This run uses the IHP SG13G2 PDK with a modified .lib file. The gates' delay, capacitance and power values were changed, so the results differ from those of the original IHP SG13G2. The other PDK files (.lef, .gds, wire RC) are unchanged.

$ cat src/rtl/key_gen.sv
// Ring-LWE key generator: serially loads a, s and e, then computes b = a*s + e in Z_p[x]/(x^N+1)
// with one multiply-accumulate per cycle, then streams out (a, b, s).
module key_gen #(
    parameter int p     = 17,
    parameter int logP  = 5,
    parameter int N     = 8,
    parameter int logN  = 3,
    parameter int N_inv = 15
) (
    input  logic            clk,
    input  logic            reset,
    input  logic            start,
    input  logic            TRNG_ready,
    input  logic [logP-1:0] TRNG_in,
    input  logic            Gaussian_ready,
    input  logic [logP-1:0] Gaussian_in,
    output logic [logP-1:0] pub_key_a,
    output logic [logP-1:0] pub_key_b,
    output logic [logP-1:0] sec_key_s,
    output logic            key_ready
);
    localparam int PW = 2 * logP;
    localparam int CW = 2 * logN;
    localparam logic [logP-1:0] P_R = logP'(p);
    localparam logic [logP:0]   P_X = (logP + 1)'(p);
    localparam logic [PW-1:0]   P_W = PW'(p);

    if (N != (1 << logN) || ((N * N_inv) % p) != 1) begin : g_bad_params
        $error("key_gen: inconsistent N/logN/N_inv/p");
    end

    typedef enum logic [3:0] {
        IDLE, ARM, LOAD_A, GAP_S, LOAD_S, GAP_E, LOAD_E, COMPUTE, OUTPUT
    } state_t;

    state_t state, state_nx;
    logic [N-1:0][logP-1:0] a_mem, s_mem, e_mem, b_mem;
    logic [logN-1:0] idx;
    logic [CW-1:0]   cnt;
    logic [logP-1:0] acc;
    logic cap_a, cap_s, cap_e, mac_en, out_en;
    logic idx_last, cnt_last;

    function automatic logic [logP-1:0] reduce(input logic [logP-1:0] v);
        return (v >= P_R) ? v - P_R : v;
    endfunction

    assign idx_last = (idx == '1);
    assign cnt_last = (cnt == '1);

    always_ff @(posedge clk or posedge reset) begin
        if (reset) state <= IDLE;
        else       state <= state_nx;
    end

    // ARM with start low acts as the first LOAD_A cycle
    always_comb begin
        state_nx = state;
        case (state)
            IDLE:    if (start) state_nx = ARM;
            ARM:     if (!start) state_nx = (cap_a && idx_last) ? GAP_S : LOAD_A;
            LOAD_A:  if (cap_a && idx_last) state_nx = GAP_S;
            GAP_S:   state_nx = LOAD_S;
            LOAD_S:  if (cap_s && idx_last) state_nx = GAP_E;
            GAP_E:   state_nx = LOAD_E;
            LOAD_E:  if (cap_e && idx_last) state_nx = COMPUTE;
            COMPUTE: if (cnt_last) state_nx = OUTPUT;
            OUTPUT:  if (idx_last) state_nx = IDLE;
            default: state_nx = IDLE;
        endcase
    end

    always_comb begin
        cap_a  = (state == ARM || state == LOAD_A) && TRNG_ready && !start;
        cap_s  = (state == LOAD_S) && Gaussian_ready;
        cap_e  = (state == LOAD_E) && Gaussian_ready;
        mac_en = (state == COMPUTE);
        out_en = (state == OUTPUT);
    end

    // Negacyclic MAC: index j wraps mod N, terms with i > k carry a minus sign
    logic [logN-1:0] k, i, j;
    logic [PW-1:0]   prod;
    logic [logP-1:0] term, base, add_r, sub_r, acc_nx;
    logic [logP:0]   sum;

    always_comb begin
        k      = cnt[CW-1:logN];
        i      = cnt[logN-1:0];
        j      = k - i;
        prod   = PW'(a_mem[i]) * PW'(s_mem[j]);
        term   = logP'(prod % P_W);
        base   = (i == '0) ? e_mem[k] : acc;
        sum    = {1'b0, base} + {1'b0, term};
        add_r  = (sum >= P_X) ? logP'(sum - P_X) : sum[logP-1:0];
        sub_r  = (base >= term) ? base - term : logP'({1'b0, base} + P_X - {1'b0, term});
        acc_nx = (i <= k) ? add_r : sub_r;
    end

    always_ff @(posedge clk or posedge reset) begin
        if (reset) begin
            a_mem     <= '0;
            s_mem     <= '0;
            e_mem     <= '0;
            b_mem     <= '0;
            idx       <= '0;
            cnt       <= '0;
            acc       <= '0;
            pub_key_a <= '0;
            pub_key_b <= '0;
            sec_key_s <= '0;
            key_ready <= 1'b0;
        end else begin
            if (cap_a) a_mem[idx] <= reduce(TRNG_in);
            if (cap_s) s_mem[idx] <= reduce(Gaussian_in);
            if (cap_e) e_mem[idx] <= reduce(Gaussian_in);
            if (cap_a || cap_s || cap_e || out_en) idx <= idx + 1'b1;
            if (mac_en) begin
                acc <= acc_nx;
                cnt <= cnt + 1'b1;
                if (i == '1) b_mem[k] <= acc_nx;
            end
            key_ready <= out_en;
            pub_key_a <= out_en ? a_mem[idx] : '0;
            pub_key_b <= out_en ? b_mem[idx] : '0;
            sec_key_s <= out_en ? s_mem[idx] : '0;
        end
    end
endmodule

$ cat config.mk
export PLATFORM = ihp-sg13g2
export DESIGN_NAME = key_gen
export DESIGN_NICKNAME = d
export VERILOG_FILES = /design/src/rtl/key_gen.sv
export SDC_FILE = /design/constraint.sdc
export NUM_CORES = 1
export LEC_CHECK = 0
export ABC_AREA = 1
export BUFFER_PORTS_ARGS = -buffer_cell sg13g2_buf_2
export CAP_MARGIN = 25
export CORE_MARGIN = 20
export CORE_UTILIZATION = 35
export CTS_CLUSTER_SIZE = 7
export DETAILED_ROUTE_END_ITERATION = 10
export LIB_FILES = /design/modified/sg13g2_stdcell_typ_1p20V_25C.lib
export SYNTH_ARGS = -nofsm -noshare
export SYNTH_HDL_FRONTEND = slang
export SYNTH_SLANG_ARGS = --single-unit
$ cat constraint.sdc
create_clock -name clk -period 11.7 [get_ports clk]
set_input_delay 2.34 -clock clk [delete_from_list [all_inputs] [get_ports clk]]
set_output_delay 2.34 -clock clk [all_outputs]
set_load 0.05 [all_outputs]
$ cat ihp-sg13g2_excerpts/config.mk
# From ihp-sg13g2/config.mk (excerpt)
# A value set with ?= is a default, which the design's own settings replace.
export DONT_USE_CELLS += \
sg13g2_lgcp_1 \
sg13g2_sighold \
sg13g2_slgcp_1 \
sg13g2_dfrbp_2
export IO_PLACER_V ?= Metal2
export IO_PLACER_H ?= Metal3
export CORE_MARGIN ?= 17.5
export PLACE_DENSITY ?= 0.65
export MIN_ROUTING_LAYER    ?= Metal2
export MAX_ROUTING_LAYER    ?= Metal5
$ cat ihp-sg13g2_excerpts/tech.lef
# From ihp-sg13g2/lef/sg13g2_tech.lef (excerpt)
LAYER Metal1
  TYPE ROUTING ;
  DIRECTION HORIZONTAL ;
  PITCH 0.42 ;
  WIDTH 0.16 ;
END Metal1
LAYER Metal2
  TYPE ROUTING ;
  DIRECTION VERTICAL ;
  PITCH 0.48 ;
  WIDTH 0.20 ;
END Metal2
LAYER Metal3
  TYPE ROUTING ;
  DIRECTION HORIZONTAL ;
  PITCH 0.42 ;
  WIDTH 0.20 ;
END Metal3
LAYER Metal4
  TYPE ROUTING ;
  DIRECTION VERTICAL ;
  PITCH 0.48 ;
  WIDTH 0.20 ;
END Metal4
LAYER Metal5
  TYPE ROUTING ;
  DIRECTION HORIZONTAL ;
  PITCH 0.42 ;
  WIDTH 0.20 ;
END Metal5
# From ihp-sg13g2/lef/sg13g2_stdcell.lef (excerpt)
SITE CoreSite
  CLASS CORE ;
  SIZE 0.48 BY 3.78 ;
END CoreSite
$ cat ihp-sg13g2_excerpts/setRC.tcl
# From ihp-sg13g2/setRC.tcl (excerpt)
# kohm/um and pF/um, for estimates until the routed wires are extracted.
set_layer_rc -layer Metal2 -resistance 2.53519E-03 -capacitance 1.69121E-04
set_layer_rc -layer Metal3 -resistance 1.54329E-03 -capacitance 1.82832E-04
set_layer_rc -layer Metal4 -resistance 6.31424E-04 -capacitance 1.66454E-04
set_layer_rc -layer Metal5 -resistance 6.84051E-04 -capacitance 8.57431E-05
set_wire_rc -signal -resistance 2.07259E-03 -capacitance 1.73072E-04
set_wire_rc -clock -resistance 2.48603E-03 -capacitance 1.44812E-04
$ cat ihp-sg13g2_excerpts/modified/cells.lib
/* modified .lib: these are not the original PDK's values */
/* An excerpt, not the whole library; the values are the modified ones that the flow read. Cells:
   for some kinds of gate, the type with the most instances after synthesis of run 1. It also covers
   part of the worst setup path after layout of run 1. Some of that path's arcs have their delay
   table, with only the index points near the path's slews and loads. Of an arc's conditions, only
   those that set its delay on the path are kept. Further tables are examples, with their first few
   index points only. Everything else is left out. */
/* /design/modified/sg13g2_stdcell_typ_1p20V_25C.lib (modified) */
library (sg13g2_stdcell_typ_1p20V_25C) {
  delay_model : table_lookup;
  capacitive_load_unit (1,pf);
  leakage_power_unit : "1pW";
  time_unit : "1ns";
  voltage_unit : "1V";
  input_threshold_pct_fall : 50;
  input_threshold_pct_rise : 50;
  nom_voltage : 1.2;
  output_threshold_pct_fall : 50;
  output_threshold_pct_rise : 50;
  slew_lower_threshold_pct_fall : 20;
  slew_lower_threshold_pct_rise : 20;
  slew_upper_threshold_pct_fall : 80;
  slew_upper_threshold_pct_rise : 80;
  power_lut_template (POWER_7x7ds1) {
    variable_1 : input_transition_time;
    variable_2 : total_output_net_capacitance;
  }
  lu_table_template (TIMING_DELAY_7x7ds1) {
    variable_1 : input_net_transition;
    variable_2 : total_output_net_capacitance;
  }
  power_lut_template (passive_POWER_7x1ds1) {
    variable_1 : input_transition_time;
  }
  cell (sg13g2_a21oi_1) {
    area : 9.072;
    cell_leakage_power : 199.19;
    pin (Y) {
      direction : "output";
      function : "!((A1*A2)+B1)";
      max_capacitance : 0.3;
      internal_power () {
        related_pin : "B1";
        rise_power (POWER_7x7ds1) {
          index_1 ("0.0186, 0.0966");
          index_2 ("0.001, 0.0234, 0.039");
          values ( \
            "0.0019843, 0.00238021, 0.00234369", \
            "0.00193171, 0.00216001, 0.00220251" \
          );
        }
      }
    }
    pin (A1) {
      direction : "input";
      capacitance : 0.00201933;
      rise_capacitance : 0.00200057;
      fall_capacitance : 0.00203809;
    }
    pin (A2) {
      direction : "input";
      capacitance : 0.00204316;
      rise_capacitance : 0.0020742;
      fall_capacitance : 0.00201212;
    }
    pin (B1) {
      direction : "input";
      capacitance : 0.00192845;
      rise_capacitance : 0.0019757;
      fall_capacitance : 0.00188122;
    }
  }
  cell (sg13g2_a21oi_2) {
    area : 14.5152;
    pin (Y) {
      direction : "output";
      function : "!((A1*A2)+B1)";
      max_capacitance : 0.6;
      timing () {
        related_pin : "A2";
        timing_sense : negative_unate;
        timing_type : combinational;
        cell_fall (TIMING_DELAY_7x7ds1) {
          index_1 ("0.0966, 0.174");
          index_2 ("0.001, 0.0468");
          values ( \
            "0.0597694, 0.152521", \
            "0.0753738, 0.180595" \
          );
        }
      }
    }
    pin (A1) {
      direction : "input";
      capacitance : 0.00389474;
      rise_capacitance : 0.00385793;
      fall_capacitance : 0.00393153;
    }
    pin (A2) {
      direction : "input";
      capacitance : 0.00407379;
      rise_capacitance : 0.00413481;
      fall_capacitance : 0.00401276;
    }
    pin (B1) {
      direction : "input";
      capacitance : 0.00377887;
      rise_capacitance : 0.00387371;
      fall_capacitance : 0.00368404;
    }
  }
  cell (sg13g2_and2_1) {
    area : 9.072;
    cell_leakage_power : 216.048;
    pin (X) {
      direction : "output";
      function : "(A*B)";
      max_capacitance : 0.3;
      timing () {
        related_pin : "A";
        timing_sense : positive_unate;
        timing_type : combinational;
        cell_rise (TIMING_DELAY_7x7ds1) {
          index_1 ("0.0186, 0.0966");
          index_2 ("0.001, 0.0234");
          values ( \
            "0.0682864, 0.139134", \
            "0.101442, 0.173292" \
          );
        }
      }
    }
    pin (A) {
      direction : "input";
      capacitance : 0.00244086;
      rise_capacitance : 0.0024426;
      fall_capacitance : 0.00243911;
    }
    pin (B) {
      direction : "input";
      capacitance : 0.00243468;
      rise_capacitance : 0.00248592;
      fall_capacitance : 0.00238343;
    }
  }
  cell (sg13g2_buf_1) {
    area : 7.2576;
    cell_leakage_power : 237.182;
    pin (X) {
      direction : "output";
      function : "A";
      max_capacitance : 0.3;
      timing () {
        related_pin : "A";
        timing_sense : positive_unate;
        timing_type : combinational;
        cell_rise (TIMING_DELAY_7x7ds1) {
          index_1 ("0.0966, 0.174, 0.3294");
          index_2 ("0.001, 0.0234, 0.039, 0.0648");
          values ( \
            "0.107037, 0.192504, 0.248809, 0.34145", \
            "0.133887, 0.220305, 0.276502, 0.3693", \
            "0.171451, 0.261488, 0.31758, 0.409958" \
          );
        }
      }
    }
    pin (A) {
      direction : "input";
      capacitance : 0.00205968;
      rise_capacitance : 0.00208638;
      fall_capacitance : 0.00203299;
    }
  }
  cell (sg13g2_dfrbpq_1) {
    area : 48.9888;
    cell_leakage_power : 663.671;
    pin (Q) {
      direction : "output";
      function : "IQ";
      max_capacitance : 0.3;
      timing () {
        related_pin : "CLK";
        timing_sense : non_unate;
        timing_type : rising_edge;
        cell_rise (TIMING_DELAY_7x7ds1) {
          index_1 ("0.0186, 0.0966");
          index_2 ("0.039, 0.0648, 0.108");
          values ( \
            "0.251628, 0.319905, 0.43347", \
            "0.287977, 0.355914, 0.469554" \
          );
        }
      }
    }
    pin (CLK) {
      direction : "input";
      capacitance : 0.00204956;
      rise_capacitance : 0.00219732;
      fall_capacitance : 0.00187718;
      internal_power () {
        rise_power (passive_POWER_7x1ds1) {
          index_1 ("0.0186, 0.0966");
          values ( \
            "0.0138085, 0.0133256" \
          );
        }
      }
    }
    pin (D) {
      direction : "input";
      capacitance : 0.00105052;
      rise_capacitance : 0.00104305;
      fall_capacitance : 0.00105799;
    }
    pin (RESET_B) {
      direction : "input";
      capacitance : 0.00376413;
      rise_capacitance : 0.00377148;
      fall_capacitance : 0.003758;
    }
    ff (IQ,IQN) {
      clear : "RESET_B'";
      clocked_on : "CLK";
      next_state : "D";
    }
  }
  cell (sg13g2_inv_1) {
    area : 5.4432;
    cell_leakage_power : 90.7246;
    pin (Y) {
      direction : "output";
      function : "!(A)";
      max_capacitance : 0.3;
    }
    pin (A) {
      direction : "input";
      capacitance : 0.00240866;
      rise_capacitance : 0.00245213;
      fall_capacitance : 0.0023652;
    }
  }
  cell (sg13g2_inv_4) {
    area : 10.8864;
    pin (Y) {
      direction : "output";
      function : "!(A)";
      max_capacitance : 1.2;
      timing () {
        related_pin : "A";
        timing_sense : negative_unate;
        timing_type : combinational;
        cell_fall (TIMING_DELAY_7x7ds1) {
          index_1 ("0.174, 0.3294, 0.6408");
          index_2 ("0.001, 0.0936");
          values ( \
            "0.0499174, 0.189534", \
            "0.0623185, 0.253069", \
            "0.0791139, 0.346704" \
          );
        }
      }
    }
    pin (A) {
      direction : "input";
      capacitance : 0.00942572;
      rise_capacitance : 0.00959473;
      fall_capacitance : 0.00925663;
    }
  }
  cell (sg13g2_mux2_1) {
    area : 18.144;
    cell_leakage_power : 554.263;
    pin (X) {
      direction : "output";
      function : "(!S*A0)+(S*A1)";
      max_capacitance : 0.3;
      timing () {
        related_pin : "A0";
        timing_sense : positive_unate;
        timing_type : combinational;
        cell_rise (TIMING_DELAY_7x7ds1) {
          index_1 ("0.0186, 0.0966");
          index_2 ("0.001, 0.0234");
          values ( \
            "0.123642, 0.234164", \
            "0.179222, 0.290264" \
          );
        }
      }
    }
    pin (A0) {
      direction : "input";
      capacitance : 0.00222444;
      rise_capacitance : 0.00225841;
      fall_capacitance : 0.00219046;
    }
    pin (A1) {
      direction : "input";
      capacitance : 0.00230769;
      rise_capacitance : 0.00234152;
      fall_capacitance : 0.00227386;
    }
    pin (S) {
      direction : "input";
      capacitance : 0.00404025;
      rise_capacitance : 0.00407727;
      fall_capacitance : 0.00400322;
    }
  }
  cell (sg13g2_nand2_1) {
    area : 7.2576;
    cell_leakage_power : 165.741;
    pin (Y) {
      direction : "output";
      function : "!(A*B)";
      max_capacitance : 0.3;
    }
    pin (A) {
      direction : "input";
      capacitance : 0.00213559;
      rise_capacitance : 0.00216645;
      fall_capacitance : 0.00210472;
    }
    pin (B) {
      direction : "input";
      capacitance : 0.00220381;
      rise_capacitance : 0.00229106;
      fall_capacitance : 0.00211655;
    }
  }
  cell (sg13g2_nand2_2) {
    area : 10.8864;
    pin (Y) {
      direction : "output";
      function : "!(A*B)";
      max_capacitance : 0.6;
      timing () {
        related_pin : "A";
        timing_sense : negative_unate;
        timing_type : combinational;
        cell_fall (TIMING_DELAY_7x7ds1) {
          index_1 ("0.0186, 0.0966");
          index_2 ("0.001, 0.0468, 0.078");
          values ( \
            "0.0374746, 0.173457, 0.26323", \
            "0.0656967, 0.229345, 0.320208" \
          );
        }
      }
    }
    pin (A) {
      direction : "input";
      capacitance : 0.0041378;
      rise_capacitance : 0.00420632;
      fall_capacitance : 0.00406928;
    }
    pin (B) {
      direction : "input";
      capacitance : 0.00422772;
      rise_capacitance : 0.00440471;
      fall_capacitance : 0.00405072;
    }
  }
  cell (sg13g2_nor2_1) {
    area : 7.2576;
    cell_leakage_power : 206.48;
    pin (Y) {
      direction : "output";
      function : "!(A+B)";
      max_capacitance : 0.3;
      internal_power () {
        related_pin : "B";
        rise_power (POWER_7x7ds1) {
          index_1 ("0.0186, 0.0966, 0.174");
          index_2 ("0.001, 0.0234, 0.039");
          values ( \
            "0.00203968, 0.00242118, 0.00242347", \
            "0.00196351, 0.00218989, 0.00222233", \
            "0.00210421, 0.0021697, 0.00218708" \
          );
        }
      }
    }
    pin (A) {
      direction : "input";
      capacitance : 0.00273661;
      rise_capacitance : 0.00271096;
      fall_capacitance : 0.00276226;
    }
    pin (B) {
      direction : "input";
      capacitance : 0.00262715;
      rise_capacitance : 0.00269349;
      fall_capacitance : 0.00256081;
    }
  }
  cell (sg13g2_nor2_2) {
    area : 10.8864;
    pin (Y) {
      direction : "output";
      function : "!(A+B)";
      max_capacitance : 0.3;
      timing () {
        related_pin : "B";
        timing_sense : negative_unate;
        timing_type : combinational;
        cell_rise (TIMING_DELAY_7x7ds1) {
          index_1 ("0.0186, 0.0966");
          index_2 ("0.001, 0.0234, 0.039");
          values ( \
            "0.0307503, 0.098324, 0.143525", \
            "0.0510691, 0.13191, 0.178126" \
          );
        }
      }
    }
    pin (A) {
      direction : "input";
      capacitance : 0.00522299;
      rise_capacitance : 0.00518184;
      fall_capacitance : 0.00526414;
    }
    pin (B) {
      direction : "input";
      capacitance : 0.00504389;
      rise_capacitance : 0.00517601;
      fall_capacitance : 0.00491176;
    }
  }
  cell (sg13g2_o21ai_1) {
    area : 9.072;
    cell_leakage_power : 197.558;
    pin (Y) {
      direction : "output";
      function : "!((A1+A2)*B1)";
      max_capacitance : 0.3;
      timing () {
        related_pin : "B1";
        timing_sense : negative_unate;
        timing_type : combinational;
        when : "(!A1 * A2)";
        cell_rise (TIMING_DELAY_7x7ds1) {
          index_1 ("0.0186, 0.0966");
          index_2 ("0.001, 0.0234");
          values ( \
            "0.041676, 0.165142", \
            "0.0794873, 0.234137" \
          );
        }
      }
    }
    pin (A1) {
      direction : "input";
      capacitance : 0.0028321;
      rise_capacitance : 0.00290991;
      fall_capacitance : 0.00275429;
    }
    pin (A2) {
      direction : "input";
      capacitance : 0.0028061;
      rise_capacitance : 0.00296313;
      fall_capacitance : 0.00264907;
    }
    pin (B1) {
      direction : "input";
      capacitance : 0.00269609;
      rise_capacitance : 0.00277168;
      fall_capacitance : 0.0026205;
    }
  }
  cell (sg13g2_or2_1) {
    area : 9.072;
    cell_leakage_power : 179.236;
    pin (X) {
      direction : "output";
      function : "(A+B)";
      max_capacitance : 0.3;
      timing () {
        related_pin : "A";
        timing_sense : positive_unate;
        timing_type : combinational;
        cell_rise (TIMING_DELAY_7x7ds1) {
          index_1 ("0.0186, 0.0966, 0.174");
          index_2 ("0.001, 0.0234");
          values ( \
            "0.057494, 0.124788", \
            "0.095401, 0.163229", \
            "0.119847, 0.188561" \
          );
        }
      }
    }
    pin (A) {
      direction : "input";
      capacitance : 0.00232062;
      rise_capacitance : 0.00231174;
      fall_capacitance : 0.0023295;
    }
    pin (B) {
      direction : "input";
      capacitance : 0.00215929;
      rise_capacitance : 0.00220802;
      fall_capacitance : 0.00211055;
    }
  }
  cell (sg13g2_xnor2_1) {
    area : 14.5152;
    cell_leakage_power : 348.633;
    pin (Y) {
      direction : "output";
      function : "!(A^B)";
      max_capacitance : 0.3;
      timing () {
        related_pin : "B";
        timing_sense : non_unate;
        timing_type : combinational;
        cell_rise (TIMING_DELAY_7x7ds1) {
          index_1 ("0.0186, 0.0966");
          index_2 ("0.001, 0.0234");
          values ( \
            "0.0523254, 0.200033", \
            "0.0837374, 0.240008" \
          );
        }
      }
    }
    pin (A) {
      direction : "input";
      capacitance : 0.004385;
      rise_capacitance : 0.00441088;
      fall_capacitance : 0.00435911;
    }
    pin (B) {
      direction : "input";
      capacitance : 0.00396888;
      rise_capacitance : 0.0039855;
      fall_capacitance : 0.00395227;
    }
  }
}
The following results are with the modified .lib, not the original.
# Word-level counts from Yosys, hierarchy flattened
# Cells that the tools add are included.
[op_classes]
addsub = 10
reduce_logical = 18
n_lt_le_gt_ge = 11
eq_ne = 18
multipliers = 1
muxes = 38
n_div = 1
[op_table]
columns = ["op", "n"]
rows = [
  ["$bwmux 40", 4],
  ["$bmux 5 s3", 6],
  ["$mux 5", 17],
  ["$pmux 4 s9", 1],
  ["$demux 5 s3", 2],
  ["$mux 4", 7],
  ["$eq 4x3->1 const B", 4],
  ["$lt 3x4->1 const B", 4],
  ["$sub 5x5->5 const B", 3],
  ["$ge 5x5->1 const B", 2],
  ["$mod 10x5->10 const B", 1],
  ["$mul 5x5->10", 1],
  ["$ne 2x2->1 const B", 5],
  ["$sub 5x5->5", 2],
  ["$logic_and 1x1->1", 9],
  ["$eq 4x2->1 const B", 2],
  ["$reduce_and 7->1", 1],
  ["$add 5x5->6", 1],
  ["$add 6x1->6 const B", 1],
  ["$eq 3x3->1 const B", 2],
  ["$eq 6x6->1 const B", 1],
  ["$ge 3x1->1 const B", 2],
  ["$ge 6x5->1 const B", 1],
  ["$add 5x5->5 const B", 1],
  ["13 further kinds", 17],
]
[totals]
reg_bits = 194
input_bits = 15
word_cells = 137

# Longest topological paths before layout
# Gate-level depths: netlist of run 1.
[logic_depth]
depth_word = 10
depth_mapped = 74
ltp_nobuf = 71

# Worst setup path before layout of run 1
# OpenSTA, ideal clock, no wires.
[synth_path]
path_kind = "flip-flop to flip-flop"
startpoint = "reg cnt[2]"
endpoint = "reg acc[0]"
path_buffers = 5
t_arrival_ns = 5.029
stages_incl_launch_ff = 59
required_time_ns = 11.583
setup_time_ns = 0.117
slack_ns = 6.553
path_cell_list = "dfrbpq_1 buf_8 inv_4 nand2_1 nand2_2 xnor2_1 buf_4 buf_8 a21oi_1 a21oi_2 a22oi_1 buf_4 nand2_2 nor2_1 nor2_2 xnor2_1 xor2_1 nand2_1 [... 23 more ...] nor2b_2 nor2b_2 nor2_2 nand2_2 a21oi_2 xor2_1 nor2b_1 xnor2_1 nand2_1 nor2_1 nor2b_2 nor2_2 inv_4 a21oi_2 nor2_2 xnor2_1 buf_8 a21oi_2"
[synth_via]
elab_chain_len = 9
[synth_rtl]
columns = ["element", "line", "rtl"]
rows = [
  ["from (decl)", "39", "logic [CW-1:0] cnt;"],
  ["from (signal assigned)", "120", "cnt <= cnt + 1'b1;"],
  ["$sub 3x3->3", "90", "j = k - i;"],
  ["$bmux 5 s3", "91", "prod = PW'(a_mem[i]) * PW'(s_mem[j]);"],
  ["$mux 5 (not written as such)", "91", ""],
  ["$mul 5x5->10", "91", ""],
  ["$mod 10x5->10", "92", "term = logP'(prod % P_W);"],
  ["$add 5x5->6", "94", "sum = {1'b0, base} + {1'b0, term};"],
  ["$sub 5x5->5 or $ge 6x5->1 (tied branches)", "95", "add_r = (sum >= P_X) ? logP'(sum - P_X) : sum[logP-1:0];"],
  ["$mux 5", "95", ""],
  ["$mux 5 (*)", "97", "acc_nx = (i <= k) ? add_r : sub_r;"],
  ["to (signal assigned)", "119", "acc <= acc_nx;"],
  ["to (decl)", "40", "logic [logP-1:0] acc;"],
]
# Mark *: on every way between the ends. The rest lies on a longest branch, timed or not. The select of a mux whose other input is x is not followed.
# A chain may end at the register's enable or synchronous reset.

# Final worst setup path of run 1
# Ends and elaborated chain as after synthesis.

# The excerpt's cells in the synthesized netlist of run 1
[synth_cell_usage]
columns = ["cell_type", "n", "total_area_um2"]
rows = [
  ["nor2_1", 298, 2162.8],
  ["a21oi_1", 277, 2512.9],
  ["dfrbpq_1", 194, 9503.8],
  ["inv_1", 153, 832.8],
  ["nand2_1", 92, 667.7],
  ["buf_1", 73, 529.8],
  ["xnor2_1", 43, 624.2],
  ["a21oi_2", 31, 450.0],
  ["nor2_2", 22, 239.5],
  ["o21ai_1", 22, 199.6],
  ["and2_1", 15, 136.1],
  ["nand2_2", 10, 108.9],
  ["inv_4", 4, 43.5],
  ["mux2_1", 1, 18.1],
  ["or2_1", 1, 9.1],
  ["types not in the excerpt (21)", 292, 3351.8],
  ["all cells", 1528, 21390.6],
]

# Worst setup path after layout of run 1, arc by arc
# With extracted wires. A load is pins plus wire; the timer also models wire resistance, so a delay can differ from the table's value at that load.
[layout_launch]
path_kind = "flip-flop to flip-flop"
launch_clock_arrival_ns = 0.4860
[layout_path_arcs]
columns = ["cell_type", "arc", "edge_in_out", "input_wire_delay_ns", "input_slew_ns", "fanout", "load_pF", "cell_delay_ns"]
rows = [
  ["dfrbpq_1", "CLK to Q", "rise to rise", 0.0000, 0.0372, 7, 0.0488, 0.2859],
  ["inv_4", "A to Y", "rise to fall", 0.0006, 0.1921, 6, 0.0383, 0.1097],
  ["nand2_1", "A to Y", "fall to rise", 0.0006, 0.0817, 2, 0.0093, 0.0944],
  ["nand2_2", "A to Y", "rise to fall", 0.0001, 0.0769, 2, 0.0111, 0.0932],
  ["xnor2_1", "A to Y", "fall to rise", 0.0001, 0.0712, 5, 0.0193, 0.2036],
  ["buf_1", "A to X", "rise to rise", 0.0003, 0.2060, 8, 0.0275, 0.2435],
  ["buf_1", "A to X", "rise to rise", 0.0004, 0.1536, 8, 0.0285, 0.2313],
  ["a21oi_1", "A1 to Y", "rise to fall", 0.0003, 0.1583, 1, 0.0047, 0.0898],
  ["o21ai_1", "B1 to Y", "fall to rise", 0.0000, 0.0605, 1, 0.0064, 0.0957],
  ["nand2_1", "A to Y", "rise to fall", 0.0001, 0.1721, 1, 0.0055, 0.1250],
  ["nand2_2", "A to Y", "fall to rise", 0.0000, 0.0910, 5, 0.0376, 0.1454],
  ["nor2b_1", "A to Y", "rise to fall", 0.0014, 0.1309, 3, 0.0127, 0.0923],
  ["[... 38 more ...]", "--", "--", "--", "--", "--", "--", "--"],
  ["inv_2", "A to Y", "rise to fall", 0.0002, 0.2399, 3, 0.0169, 0.1135],
  ["nor2b_1", "B_N to Y", "fall to fall", 0.0002, 0.0837, 2, 0.0072, 0.1009],
  ["nor2b_1", "A to Y", "fall to rise", 0.0000, 0.0424, 1, 0.0071, 0.0787],
  ["nor2b_2", "A to Y", "rise to fall", 0.0001, 0.0770, 3, 0.0129, 0.0537],
  ["nor2_1", "B to Y", "fall to rise", 0.0001, 0.0380, 2, 0.0106, 0.0979],
  ["nor2_2", "B to Y", "rise to fall", 0.0001, 0.1030, 2, 0.0082, 0.0548],
  ["a21oi_2", "B1 to Y", "fall to rise", 0.0000, 0.0392, 5, 0.0229, 0.0988],
  ["a21oi_2", "A2 to Y", "rise to fall", 0.0005, 0.1091, 1, 0.0075, 0.0758],
  ["nor2_2", "B to Y", "fall to rise", 0.0001, 0.0512, 1, 0.0052, 0.0528],
  ["xnor2_1", "B to Y", "rise to rise", 0.0000, 0.0463, 2, 0.0103, 0.1258],
  ["buf_1", "A to X", "rise to rise", 0.0001, 0.1252, 8, 0.0514, 0.3033],
  ["a21oi_2", "A1 to Y", "rise to fall", 0.0007, 0.2760, 1, 0.0027, 0.0884],
]
[layout_path_end]
t_arrival_ns = 7.1622
required_time_ns = 12.0652
slack_ns = 4.9030

The following results are with the modified .lib, not the original.
==> results, run 1 <==
- The flow ran to the end, but the final reports show violations.
- The tool flagged a number of max-cap violations equal to 0.
- The die is 287 µm tall.
- The via count of the first global-routing pass is 10900.
- The number of distinct library cells after synthesis is 36.
- For this block, the routed nets add up to 43.6 mm of wire.
- The remaining max-slew budget at the tightest pin is 78.2%.
- In the synthesized netlist, the number of instances is 1528.
- In the final layout, the multi-input gates occupy 0.0101 mm².
- The number of vias in the routed layout is 10700.
- The via-per-instance ratio is 6.56.
- The critical path in this run is classified as reg2reg.
- The final setup skew is 7.32 ps.
- The first detailed-routing pass took 4 iterations.
- The DRC violation total after the first TritonRoute iteration is 512.
- Entering global routing, the biggest net connects 17 pins.
- Dividing the synthesized area by the synthesized cell count gives 14.0 µm².
- Global routing used 12.1% of the available Metal3 tracks.
- Ranked by total cell area, the synthesized netlist is headed by sg13g2_dfrbpq_1 (44%), sg13g2_a21oi_1 (12%), sg13g2_nor2_1 (10%).
- For this run, the number of Yosys warnings is 1.
- The wire length per cell is 26.8 µm.
- After synthesis, the most frequently instantiated cells are sg13g2_nor2_1 (298), sg13g2_a21oi_1 (277), sg13g2_dfrbpq_1 (194), sg13g2_inv_1 (153), sg13g2_nand2_1 (92).
- The worst setup path is captured at a flop.
- The highest-utilization routing layer at the global route stage is Metal2.
- Hold is met by 271 ps.
- The core area is 0.0597 mm².
- Pin placement for this block handled 31 I/O pins.
- The maximum clock frequency is 147 MHz.
- Global routing used 16.7% of the available Metal2 tracks.
- Once detail routing completed, the nets flagged for antenna violations numbered 0.
- The global router's overall resource usage is 7.12%.
- After detailed routing, the wire length on Metal2 is 21.9 mm.
- In the final layout, the share of cells above drive strength 1 is 10.9%.
- The number of buffers created by CTS is 49.
- The total setup buffers inserted after CTS is 0.
- The detailed-routed wire length on Metal4 is 1.24 mm.
- The peak fanout along the critical path is 8.
- The number of well-tap cells placed is 0.
- In the detailed route, the total length drawn on Metal3 is 20.3 mm.
- Clock-pin slew was measured on the worst setup and hold paths at 40 ps.
- The final critical delay including setup and external delays is 6800 ps.
- The clock tree synthesis step divided the H-tree into 5 levels.
- TritonCTS built the clock tree.
- The checks that failed: fanout limit.
- The final number of hold-violating endpoints is 0.
- The final global-route overflow total is 0.
- The initial utilization of the core area, before any placement, comes to 35.8%.
- The largest total area in the synthesized netlist belongs to sg13g2_dfrbpq_1.
- In this run the tool buffered the top-level ports with 30 buffer cells.
- The number of max-fanout violations in the final report is 1.
- Once detailed placement completed, the half-perimeter wirelength came to 34.0 mm.
- The register area is 0.00950 mm².
- Setup violations remaining at the end of the flow were counted as 0.
- The total DRC errors in the routed layout is 0.
- The number of buffers between clock root and the deepest sink is 3.
- The congestion estimate from routability-driven global placement came to 0.478.
- The most used flip-flop cell after synthesis is sg13g2_dfrbpq_1.
- At the later pin of the worst-skew pair, clock insertion delay measures 490 ps.
- The global routing usage on Metal4 is 0.0576%.
- From left edge to right edge, the die measures 287 µm.
- The data required time at the worst endpoint is 12070 ps.
- The number of nets in the synthesized netlist is 1543.
- The worst-path cell with the longest stage delay is sg13g2_buf_1.
- For this run, the register share of the synthesized area comes to 44.4%.
- The min-delay analysis places its worst path in the category reg2reg.
- The share of the clock period used by the worst path after layout is 58.1%.
- The total count of max-transition violations in the final report is 0.
- The share of the core filled with cells in the final layout is 38.8%.
- The area of the mapped netlist is 0.0214 mm².
- In this run, synthesis produced a sequential element count of 194.
- The number of core rows is 64.
- Setup repair after global routing left no endpoint under its margin.
- The number of nets at the end of the flow is 1643.
- The number of antenna diodes in the final layout is 0.
- The number of resized instances in the post-cts repair step is 0.
- In this run the register-to-register setup slack is 4900 ps.
- The number of filler cells placed in the layout is 3806.
- The initial antenna violation count is 0.
- For this design, the sink count on the clock tree is 194.
- Adding up every negative setup slack in the final design gives 0 ps.
- The type of origin of the critical path is a flop.
- The die covers 0.0825 mm².
- The arrival time at the worst endpoint is 7160 ps.
- The number of buffers added to fix hold violations after cts is 0.
- The first-pass GRT wire length is 70.1 mm.
- The peak per-stage delay on the critical path is 300 ps.
- The synthesis-to-layout area growth is 8.15%.
- The share of the synthesized area in the top cell type is 44.4%.
- The cell with the most instances after synthesis is sg13g2_nor2_1.
- The root buffer selected by CTS is sg13g2_buf_8.
- The transition at the pin with the smallest max-transition slack is 546 ps.
[registers in the layout, indices dropped and copies added (netlist names), 5 cells and up]
register and flops:
sec_key_s 5, b_mem 40, pub_key_a 5, pub_key_b 5
a_mem 40, s_mem 40, e_mem 40, cnt 6
acc 5
[per-layer routing]
layer | vias to the layer above | share of wire [%]
Metal5 | - | 0.27
Metal2 | 5009 | 50
Metal1 | 5391 | -
Metal3 | 266 | 47
Metal4 | 11 | 2.8
[per-stage QoR]
step	cells	setup WS [ps]	area, µm²
finish	1628	4900	23100
global route	1628	4110	23100
CTS	1628	5010	23100
detailed placement	1577	5030	21600
global placement	1577	5300	21600
floorplan	1528	6140	21400
[final timing paths]
check                                               to                  from  cells past startpoint
min in group asynchronous        s_mem[23]$_DFFE_PP0P_                 reset                      2
worst min-delay path              e_mem[1]$_DFFE_PP0P_  e_mem[1]$_DFFE_PP0P_                      2
max in group asynchronous       pub_key_b[0]$_DFF_PP0_                 reset                      7
worst max-delay path                acc[0]$_DFFE_PP0P_    cnt[2]$_DFFE_PP0P_                     61
worst min register to register    e_mem[1]$_DFFE_PP0P_  e_mem[1]$_DFFE_PP0P_                      2
worst max register to register      acc[0]$_DFFE_PP0P_    cnt[2]$_DFFE_PP0P_                     61
[final cells by class]
type	count	area share (%)
Clock buffer	51	6.56
Inverter	167	4.15
Multi-Input combinational cell	1074	43.5
Sequential cell	194	41.1
Timing Repair Buffer	142	4.69
[kinds of logic after synthesis]
group | synth area share, %
AND/OR/NAND/NOR | 23.0
AO/OA/AOI/OAI | 20.2
buffers and inverters | 8.51
flip-flops | 44.4
XOR/XNOR | 3.73
multiplexers | 0.0848
[critical path: cells and delay by family (launching register included)]
family                    cells  cell delay, ps
AOI/OAI and AO/OA            13            1070
xor gates and xnor gates      6            1130
buffers and inverters         7            1100
DFF                           1             290
and+or+nand+nor              35            3080
[placed cells by master (no fill, tap or decap)]
cell | netlist | routed
sg13g2_a21o_1 | 1 | 1
sg13g2_a21oi_1 | 277 | 277
sg13g2_a21oi_2 | 31 | 31
sg13g2_a221oi_1 | 55 | 55
sg13g2_a22oi_1 | 32 | 32
sg13g2_and2_1 | 15 | 15
sg13g2_and3_1 | 2 | 2
sg13g2_buf_1 | 73 | 114
sg13g2_buf_16 | 0 | 16
sg13g2_buf_2 | 6 | 30
sg13g2_buf_8 | 8 | 33
sg13g2_dfrbpq_1 | 194 | 194
sg13g2_inv_1 | 153 | 153
sg13g2_inv_2 | 9 | 9
sg13g2_inv_4 | 4 | 4
sg13g2_inv_8 | 1 | 1
sg13g2_mux2_1 | 1 | 1
sg13g2_nand2_1 | 92 | 92
sg13g2_nand2_2 | 10 | 10
sg13g2_nand2b_1 | 12 | 12
sg13g2_nand2b_2 | 2 | 2
sg13g2_nand3_1 | 13 | 13
sg13g2_nand3b_1 | 1 | 1
sg13g2_nand4_1 | 1 | 1
sg13g2_nor2_1 | 298 | 298
sg13g2_nor2_2 | 22 | 22
sg13g2_nor2b_1 | 79 | 79
sg13g2_nor2b_2 | 11 | 11
sg13g2_nor3_1 | 28 | 28
sg13g2_nor3_2 | 7 | 7
sg13g2_nor4_1 | 5 | 5
sg13g2_nor4_2 | 1 | 1
sg13g2_o21ai_1 | 22 | 22
sg13g2_or2_1 | 1 | 1
sg13g2_xnor2_1 | 43 | 43
sg13g2_xor2_1 | 12 | 12
Power of run 1 is left out: the tool's default activity adds up to more than one toggle a clock period on the data nets, which glitch-free logic cannot reach.
==> inputs of run 2 (changes only) <==
--- a/config.mk
+++ b/config.mk
@@ -5,7 +5,7 @@
 export SDC_FILE = /design/constraint.sdc
 export NUM_CORES = 1
 export LEC_CHECK = 0
-export ABC_AREA = 1
+export ABC_AREA = 0
 export BUFFER_PORTS_ARGS = -buffer_cell sg13g2_buf_2
 export CAP_MARGIN = 25
 export CORE_MARGIN = 20
==> constraint.sdc (replaced) <==
create_clock -name clk -period 5.7 [get_ports clk]
set_input_delay 1.14 -clock clk [delete_from_list [all_inputs] [get_ports clk]]
set_output_delay 1.14 -clock clk [all_outputs]
set_load 0.05 [all_outputs]
The following results are with the modified .lib, not the original.
==> results, run 2 <==
- The peak per-stage delay on the critical path is 420 ps.
- No sink is reached through more buffers than the 3 on the longest clock path.
- The remaining max-slew budget at the tightest pin is 61.8%.
- The final critical delay including setup and external delays is 7070 ps.
- The maximum number of pins on one net before global-route repair is 17.
- The repair_antennas step left the layout with diodes totalling 0.
- The count of pins on the block boundary is 31.
- After detailed routing, the average wire length per cell comes to 28.7 µm.
- The initial antenna violation count is 0.
- The number of nets in the synthesized netlist is 1530.
- The tightest min-delay check is of the reg2reg type.
- The total count of max-transition violations in the final report is 0.
- The run finished, with violations left.
- The Yosys warning count is 1.
- Among the stages of the critical path, the cell type that occurs most often is sg13g2_buf_1.
- Setup repair after global routing could not meet its margin everywhere.
- The average cell area after synthesis is 16.9 µm².
- The number of synthesized register bits is 194.
- The global router's overall resource usage is 7.14%.
- For the worst-skew pair, the clock arrives at the later sink with an insertion delay of 490 ps.
- Across all setup checks in the final design, the least slack found is -1370 ps.
- The first global-routing pass estimated 84.0 mm of wire.
- After synthesis, flip-flops and latches occupy 37.0% of the total area.
- The number of core rows is 70.
- The commonest non-fill, non-tap cell in the layout is sg13g2_buf_1.
- In the synthesized netlist, the cells that appear most often are sg13g2_dfrbpq_1 (194), sg13g2_mux2_1 (184), sg13g2_nand2_1 (113), sg13g2_buf_1 (110), sg13g2_o21ai_1 (80).
- Once placement finished, the instance area stood at 0.0272 mm².
- The number of buffers created by CTS is 49.
- The number of max-fanout violations in the final report was 1.
- The checks that failed: fanout limit, setup timing.
- The most used flip-flop cell after synthesis is sg13g2_dfrbpq_1.
- The sum of negative setup slack is -47830 ps.
- The share of the clock period used by the worst path after layout is 124%.
- The worst hold margin is 278 ps.
- sg13g2_dfrbpq_1 takes more of the synthesized area than any other cell.
- In this run the standard cell core region covers 0.0715 mm².
- After routing the design area is 0.0295 mm².
- The total number of H-tree levels is 5.
- Of all nets on the critical path, the largest fanout is 8.
- Yosys attributes the largest share of cell area to sg13g2_dfrbpq_1 (37%), sg13g2_mux2_1 (13%), sg13g2_mux4_1 (7.7%).
- The cell family contributing the most delay on the critical path is simple AND/OR/NAND/NOR gates.
- The clock tree from TritonCTS is built.
- Data arrives at the worst endpoint at 7440 ps.
- After detailed routing, the number of remaining DRC violations is 0.
- The die is 311 µm wide.
- Across the routed clock network, the largest skew measured is 13.5 ps.
- Timing would allow up to 141 MHz.
- The wire length reported by the detailed router is 54.3 mm.
- The number of vias in the routed layout is 12700.
- The die covers 0.0966 mm².
- The clock sink total is 194.
- The reported max-cap violation count is 0.
- Data on the critical path is required at its endpoint by 6070 ps.
- The synthesized instance count is 1515.
- The number of port buffers is 30.
- Once the floorplan was initialized, standard cells occupied 35.9% of the core.
- The type of origin of the critical path is a flop.
- The via count of the first global-routing pass came to 12700.
- The ratio of cells with drive above 1 in the final layout is 11.7%.
- The worst setup path is captured at a flop.
- The first detailed-routing pass took 5 iterations.
- The top cell types in the final layout, fill and taps aside, are sg13g2_buf_1 (461), sg13g2_dfrbpq_1 (192), sg13g2_mux2_1 (178).
- Summing every instance area after synthesis gives 0.0257 mm².
- The half-perimeter wire length of the detailed placement result is 41.4 mm.
- The final number of hold-violating endpoints was 0.
- The post-route antenna net violation count is 0.
- The number of buffers added to fix hold violations after cts is 0.
- The cell with the most instances after synthesis is sg13g2_dfrbpq_1.
- The largest individual stage delay along the critical path comes from the cell sg13g2_nand4_1.
- In the routed layout, each cell is associated on average with a via count of 6.70.
- The register clock-pin slew on the reported worst setup and hold paths is 40 ps.
- The synthesis-to-layout area growth is 14.9%.
- The total overflow left after global routing is 0.
- The transition at the pin with the smallest max-transition slack is 959 ps.
- The number of nets at the end of the flow is 1910.
- The critical path is of the reg2reg type.
- During tapcell insertion the tool placed 0 well taps.
- The setup check on the worst reg-to-reg path leaves a slack of -1370 ps.
- The final weighted congestion in routability-driven placement is 0.495.
- In this run the biggest area consumer among cell types represents 37.0% of the synthesized area.
- Setup violations remaining at the end of the flow were counted as 45.
- The root buffer selected by CTS is sg13g2_buf_8.
- The DRC violation total after the first TritonRoute iteration is 815.
- The count of buffering cells on the critical path with inverters included is 11.
- In this run, distinct cell masters in the synthesized netlist total 41.
- The floorplan step set the die height to 311 µm.
## run 2: worst paths after layout
path / start / to / cells after the start
max: cnt[1]$_DFFE_PP0P_ / b_mem[31]$_DFFE_PP0P_ / 38
max in group asynchronous: reset / a_mem[38]$_DFFE_PP0P_ / 7
min in group asynchronous: reset / b_mem[5]$_DFFE_PP0P_ / 2
min: b_mem[37]$_DFFE_PP0P_ / b_mem[37]$_DFFE_PP0P_ / 2
min reg2reg: b_mem[37]$_DFFE_PP0P_ / b_mem[37]$_DFFE_PP0P_ / 2
max reg2reg: cnt[1]$_DFFE_PP0P_ / b_mem[31]$_DFFE_PP0P_ / 38
## run 2: layout make-up
type                            count  area (µm²)
Sequential cell                   194        9510
Timing Repair Buffer              561        4590
Multi-Input combinational cell   1043       13600
Fill cell                        4336       42000
Inverter                           46         258
Clock buffer                       51        1520
## run 2: logic make-up after synthesis
logic type	share of synthesized area (%)
flops	37.0
mux	20.9
simple gates	18.3
xor+xnor	3.11
compound gates	10.1
buf+inv	10.7
## run 2: worst min-delay path, stage by stage (launching register included)
cell             delay, ps
sg13g2_dfrbpq_1        170
sg13g2_inv_1            30
sg13g2_a21oi_1          50
## run 2: repair_timing
item                       in CTS  in global routing
pin swaps                      51                 80
gates resized for setup        26                 52
setup buffers                  53                 35
setup endpoints to repair      45                 45
## run 2: routing by layer
metal   routed length [µm]  track usage [%]  share of wire [%]  vias up
Metal2               28600             17.8                 53     6009
Metal1                   -                -                  -     6298
Metal4                2020            0.145                3.7       10
Metal3               23600             11.3                 43      380
Metal5                  93                0               0.17        -
## run 2: per-stage QoR
step                      setup slack (ps)  util, %  std cells
final                                -1370     41.2       1895
after global routing                 -1830     41.2       1895
after CTS                            -1140     40.7       1875
after detailed placement             -1380     38.1       1793
after global placement               -1120     38.1       1793
after floorplan                      -1060        -       1515
Power of run 2 is left out for the same reason.
==> inputs of run 3 (changes only) <==
--- a/config.mk
+++ b/config.mk
@@ -10,6 +10,7 @@
 export CAP_MARGIN = 25
 export CORE_MARGIN = 20
 export CORE_UTILIZATION = 35
+export CTS_BUF_LIST = sg13g2_buf_16
 export CTS_CLUSTER_SIZE = 7
 export DETAILED_ROUTE_END_ITERATION = 10
 export LIB_FILES = /design/modified/sg13g2_stdcell_typ_1p20V_25C.lib
The following results are with the modified .lib, not the original.
==> results, run 3 (synthesized netlist as in run 2, its figures left out) <==
- The run finished, with violations left.
- The final reports fail on fanout limit, setup timing.
- The number of instances in the placed design is 1793.
- At the end of routability-driven placement, the weighted congestion stood at 0.495.
- For this design the top-level I/O count stands at 31.
- The non-filler instance count after layout is 1907.
- The library cell used most frequently in the layout, excluding fill and tap cells, is sg13g2_buf_1.
- The synthesis-to-layout area growth is 18.1%.
- The number of nets at the end of the flow is 1922.
- The library cells used most frequently in the layout, excluding fill and tap cells, are sg13g2_buf_1 (469), sg13g2_dfrbpq_1 (192), sg13g2_mux2_1 (179).
- The final setup slack of the worst path is -1420 ps.
- The type of origin of the critical path is a flop.
- The post-route netlist has 11.6% of its cells at a drive strength greater than 1.
- The maximum clock frequency is 140 MHz.
- After routing, the total negative slack on setup checks comes to -50540 ps.
- The floorplan step set the die width to 311 µm.
- The peak fanout along the critical path is 8.
- The floorplan has 70 rows.
- The half-perimeter wire length of the detailed placement result is 41.4 mm.
- The remaining max-slew budget at the tightest pin is 63.7%.
- Buffers placed on the I/O ports in this run total 30.
- The final number of hold-violating endpoints is 0.
- STA classifies the critical path endpoint as a flop.
- For this run the aggregate overflow at the end of global routing stands at 0.
- The via count of the first global-routing pass is 12700.
- The root buffer selected by CTS is sg13g2_buf_16.
- The repair_antennas step left the layout with diodes totalling 0.
- The number of well-tap cells placed is 0.
- The final setup skew is 11.3 ps.
- The wire length per cell is 28.9 µm.
- Counting the buffers created by CTS gives 49.
- Registers take 0.00951 mm².
- Setup repair after global routing could not meet its margin everywhere.
- Setup violations remaining at the end of the flow were counted as 45.
- The post-route antenna net violation count is 0.
- The number of filler cells placed in the layout is 4260.
- The total number of H-tree levels is 5.
- The number of buffers between clock root and the deepest sink is 3.
- The largest individual stage delay along the critical path comes from the cell sg13g2_nand4_1.
- The number of search-and-repair iterations in the first detailed-routing pass is 5.
- The core area is 0.0715 mm².
- The first-pass GRT wire length is 84.9 mm.
- The initial antenna violation count is 0.
- The via-per-instance ratio is 6.72.
- STA puts the critical path data required time at 5960 ps.
- Detailed routing inserted a total of 12800 vias.
- For this block, the initial DRC count from the detailed router was 727.
- For this run, the slowest stage of the critical path takes 410 ps.
- The multi-input gate area in the final layout is 0.0136 mm².
- Global routing consumed, over all layers together, 7.23% of the routing resources.
- In the finished design, the share of the clock period the worst path needs comes to 125%.
- Entering global routing, the biggest net connects 17 pins.
- Counting every sink on the clock net gives 194.
- The die covers 0.0966 mm².
- The starting utilization of the core area is 35.9%.
- At the pin with the least slew margin, the transition time is 910 ps.
- The number of hold buffers added after CTS was 0.
- The smallest clock period supported by the final layout is computed as 7120 ps.
- The later pin in the worst-skew pair is clocked with a latency of 380 ps.
- The reported max-cap violation count is 0.
- The number of max-fanout violations in the final report is 1.
- The worst hold path belongs to the class reg2reg.
- TritonCTS built the clock tree.
- The register clock-pin slew on the reported worst setup and hold paths is 30 ps.
- The die height is 311 µm.
- For the worst setup path, the data arrival time is 7380 ps.
- The total count of max-transition violations in the final report is 0.
- The worst setup path is of the reg2reg kind.
- For this run, design rule violations remaining after detail routing come to 0.
- For this block, the routed nets add up to 55.1 mm of wire.
run 3: cell type report:
| cell class | instances | share of cell area (%) |
|---|---|---|
| Sequential cell | 194 | 31.4 |
| Clock buffer | 49 | 7.33 |
| Timing Repair Buffer | 573 | 15.6 |
| Multi-Input combinational cell | 1043 | 44.9 |
| Inverter | 46 | 0.850 |
| Clock inverter | 2 | 0.0359 |
run 3: through the flow:
| step | setup slack, ps | hold WS, ps | cell area [µm²] | utilization [%] |
|---|---|---|---|---|
| 6_report | -1420 | 287 | 30300 | 42.4 |
| 5_1_grt | -1880 | 300 | 30300 | 42.4 |
| 4_1_cts | -1150 | 276 | 29800 | 41.7 |
| 3_5_place_dp | -1380 | 268 | 27200 | 38.1 |
| 3_3_place_gp | -1120 | 266 | 27200 | 38.1 |
| 2_1_floorplan | -1060 | 247 | 25800 | - |
run 3: worst max-delay path: cells and delay by family (launching register included):
family / cells / cell delay (ps)
DFF: 1 / 180
muxes: 5 / 1310
xor gates and xnor gates: 3 / 670
AOI/OAI and AO/OA: 9 / 1530
buffers and inverters: 9 / 1300
and+or+nand+nor: 11 / 2010
run 3: metal layers:
layer	global-route usage [%]	up-vias	wire length, µm
Metal1	-	6323	-
Metal2	18.1	6056	28900
Metal3	11.4	431	23900
Metal4	0.149	7	2260
Metal5	0	-	25
run 3: path summary, 6_finish.rpt:
check,start,end,slack [ps],depth (start not counted)
worst max register to register,cnt[4]$_DFFE_PP0P_,b_mem[31]$_DFFE_PP0P_,-1420,37
worst min register to register,acc[2]$_DFFE_PP0P_,acc[2]$_DFFE_PP0P_,290,2
min in group asynchronous,reset,b_mem[5]$_DFFE_PP0P_,1130,2
worst max-delay path,cnt[4]$_DFFE_PP0P_,b_mem[31]$_DFFE_PP0P_,-1420,37
worst min-delay path,acc[2]$_DFFE_PP0P_,acc[2]$_DFFE_PP0P_,290,2
max in group asynchronous,reset,a_mem[38]$_DFFE_PP0P_,3220,7
run 3: what timing repair did:
action	4_1_cts	5_1_grt
hold endpoints to repair	0	0
gates resized for setup	26	54
cloned	0	0
pin swaps	51	92
setup buffers	35	40
endpoints found under the setup margin	45	45
Power of run 3 is left out for the same reason.
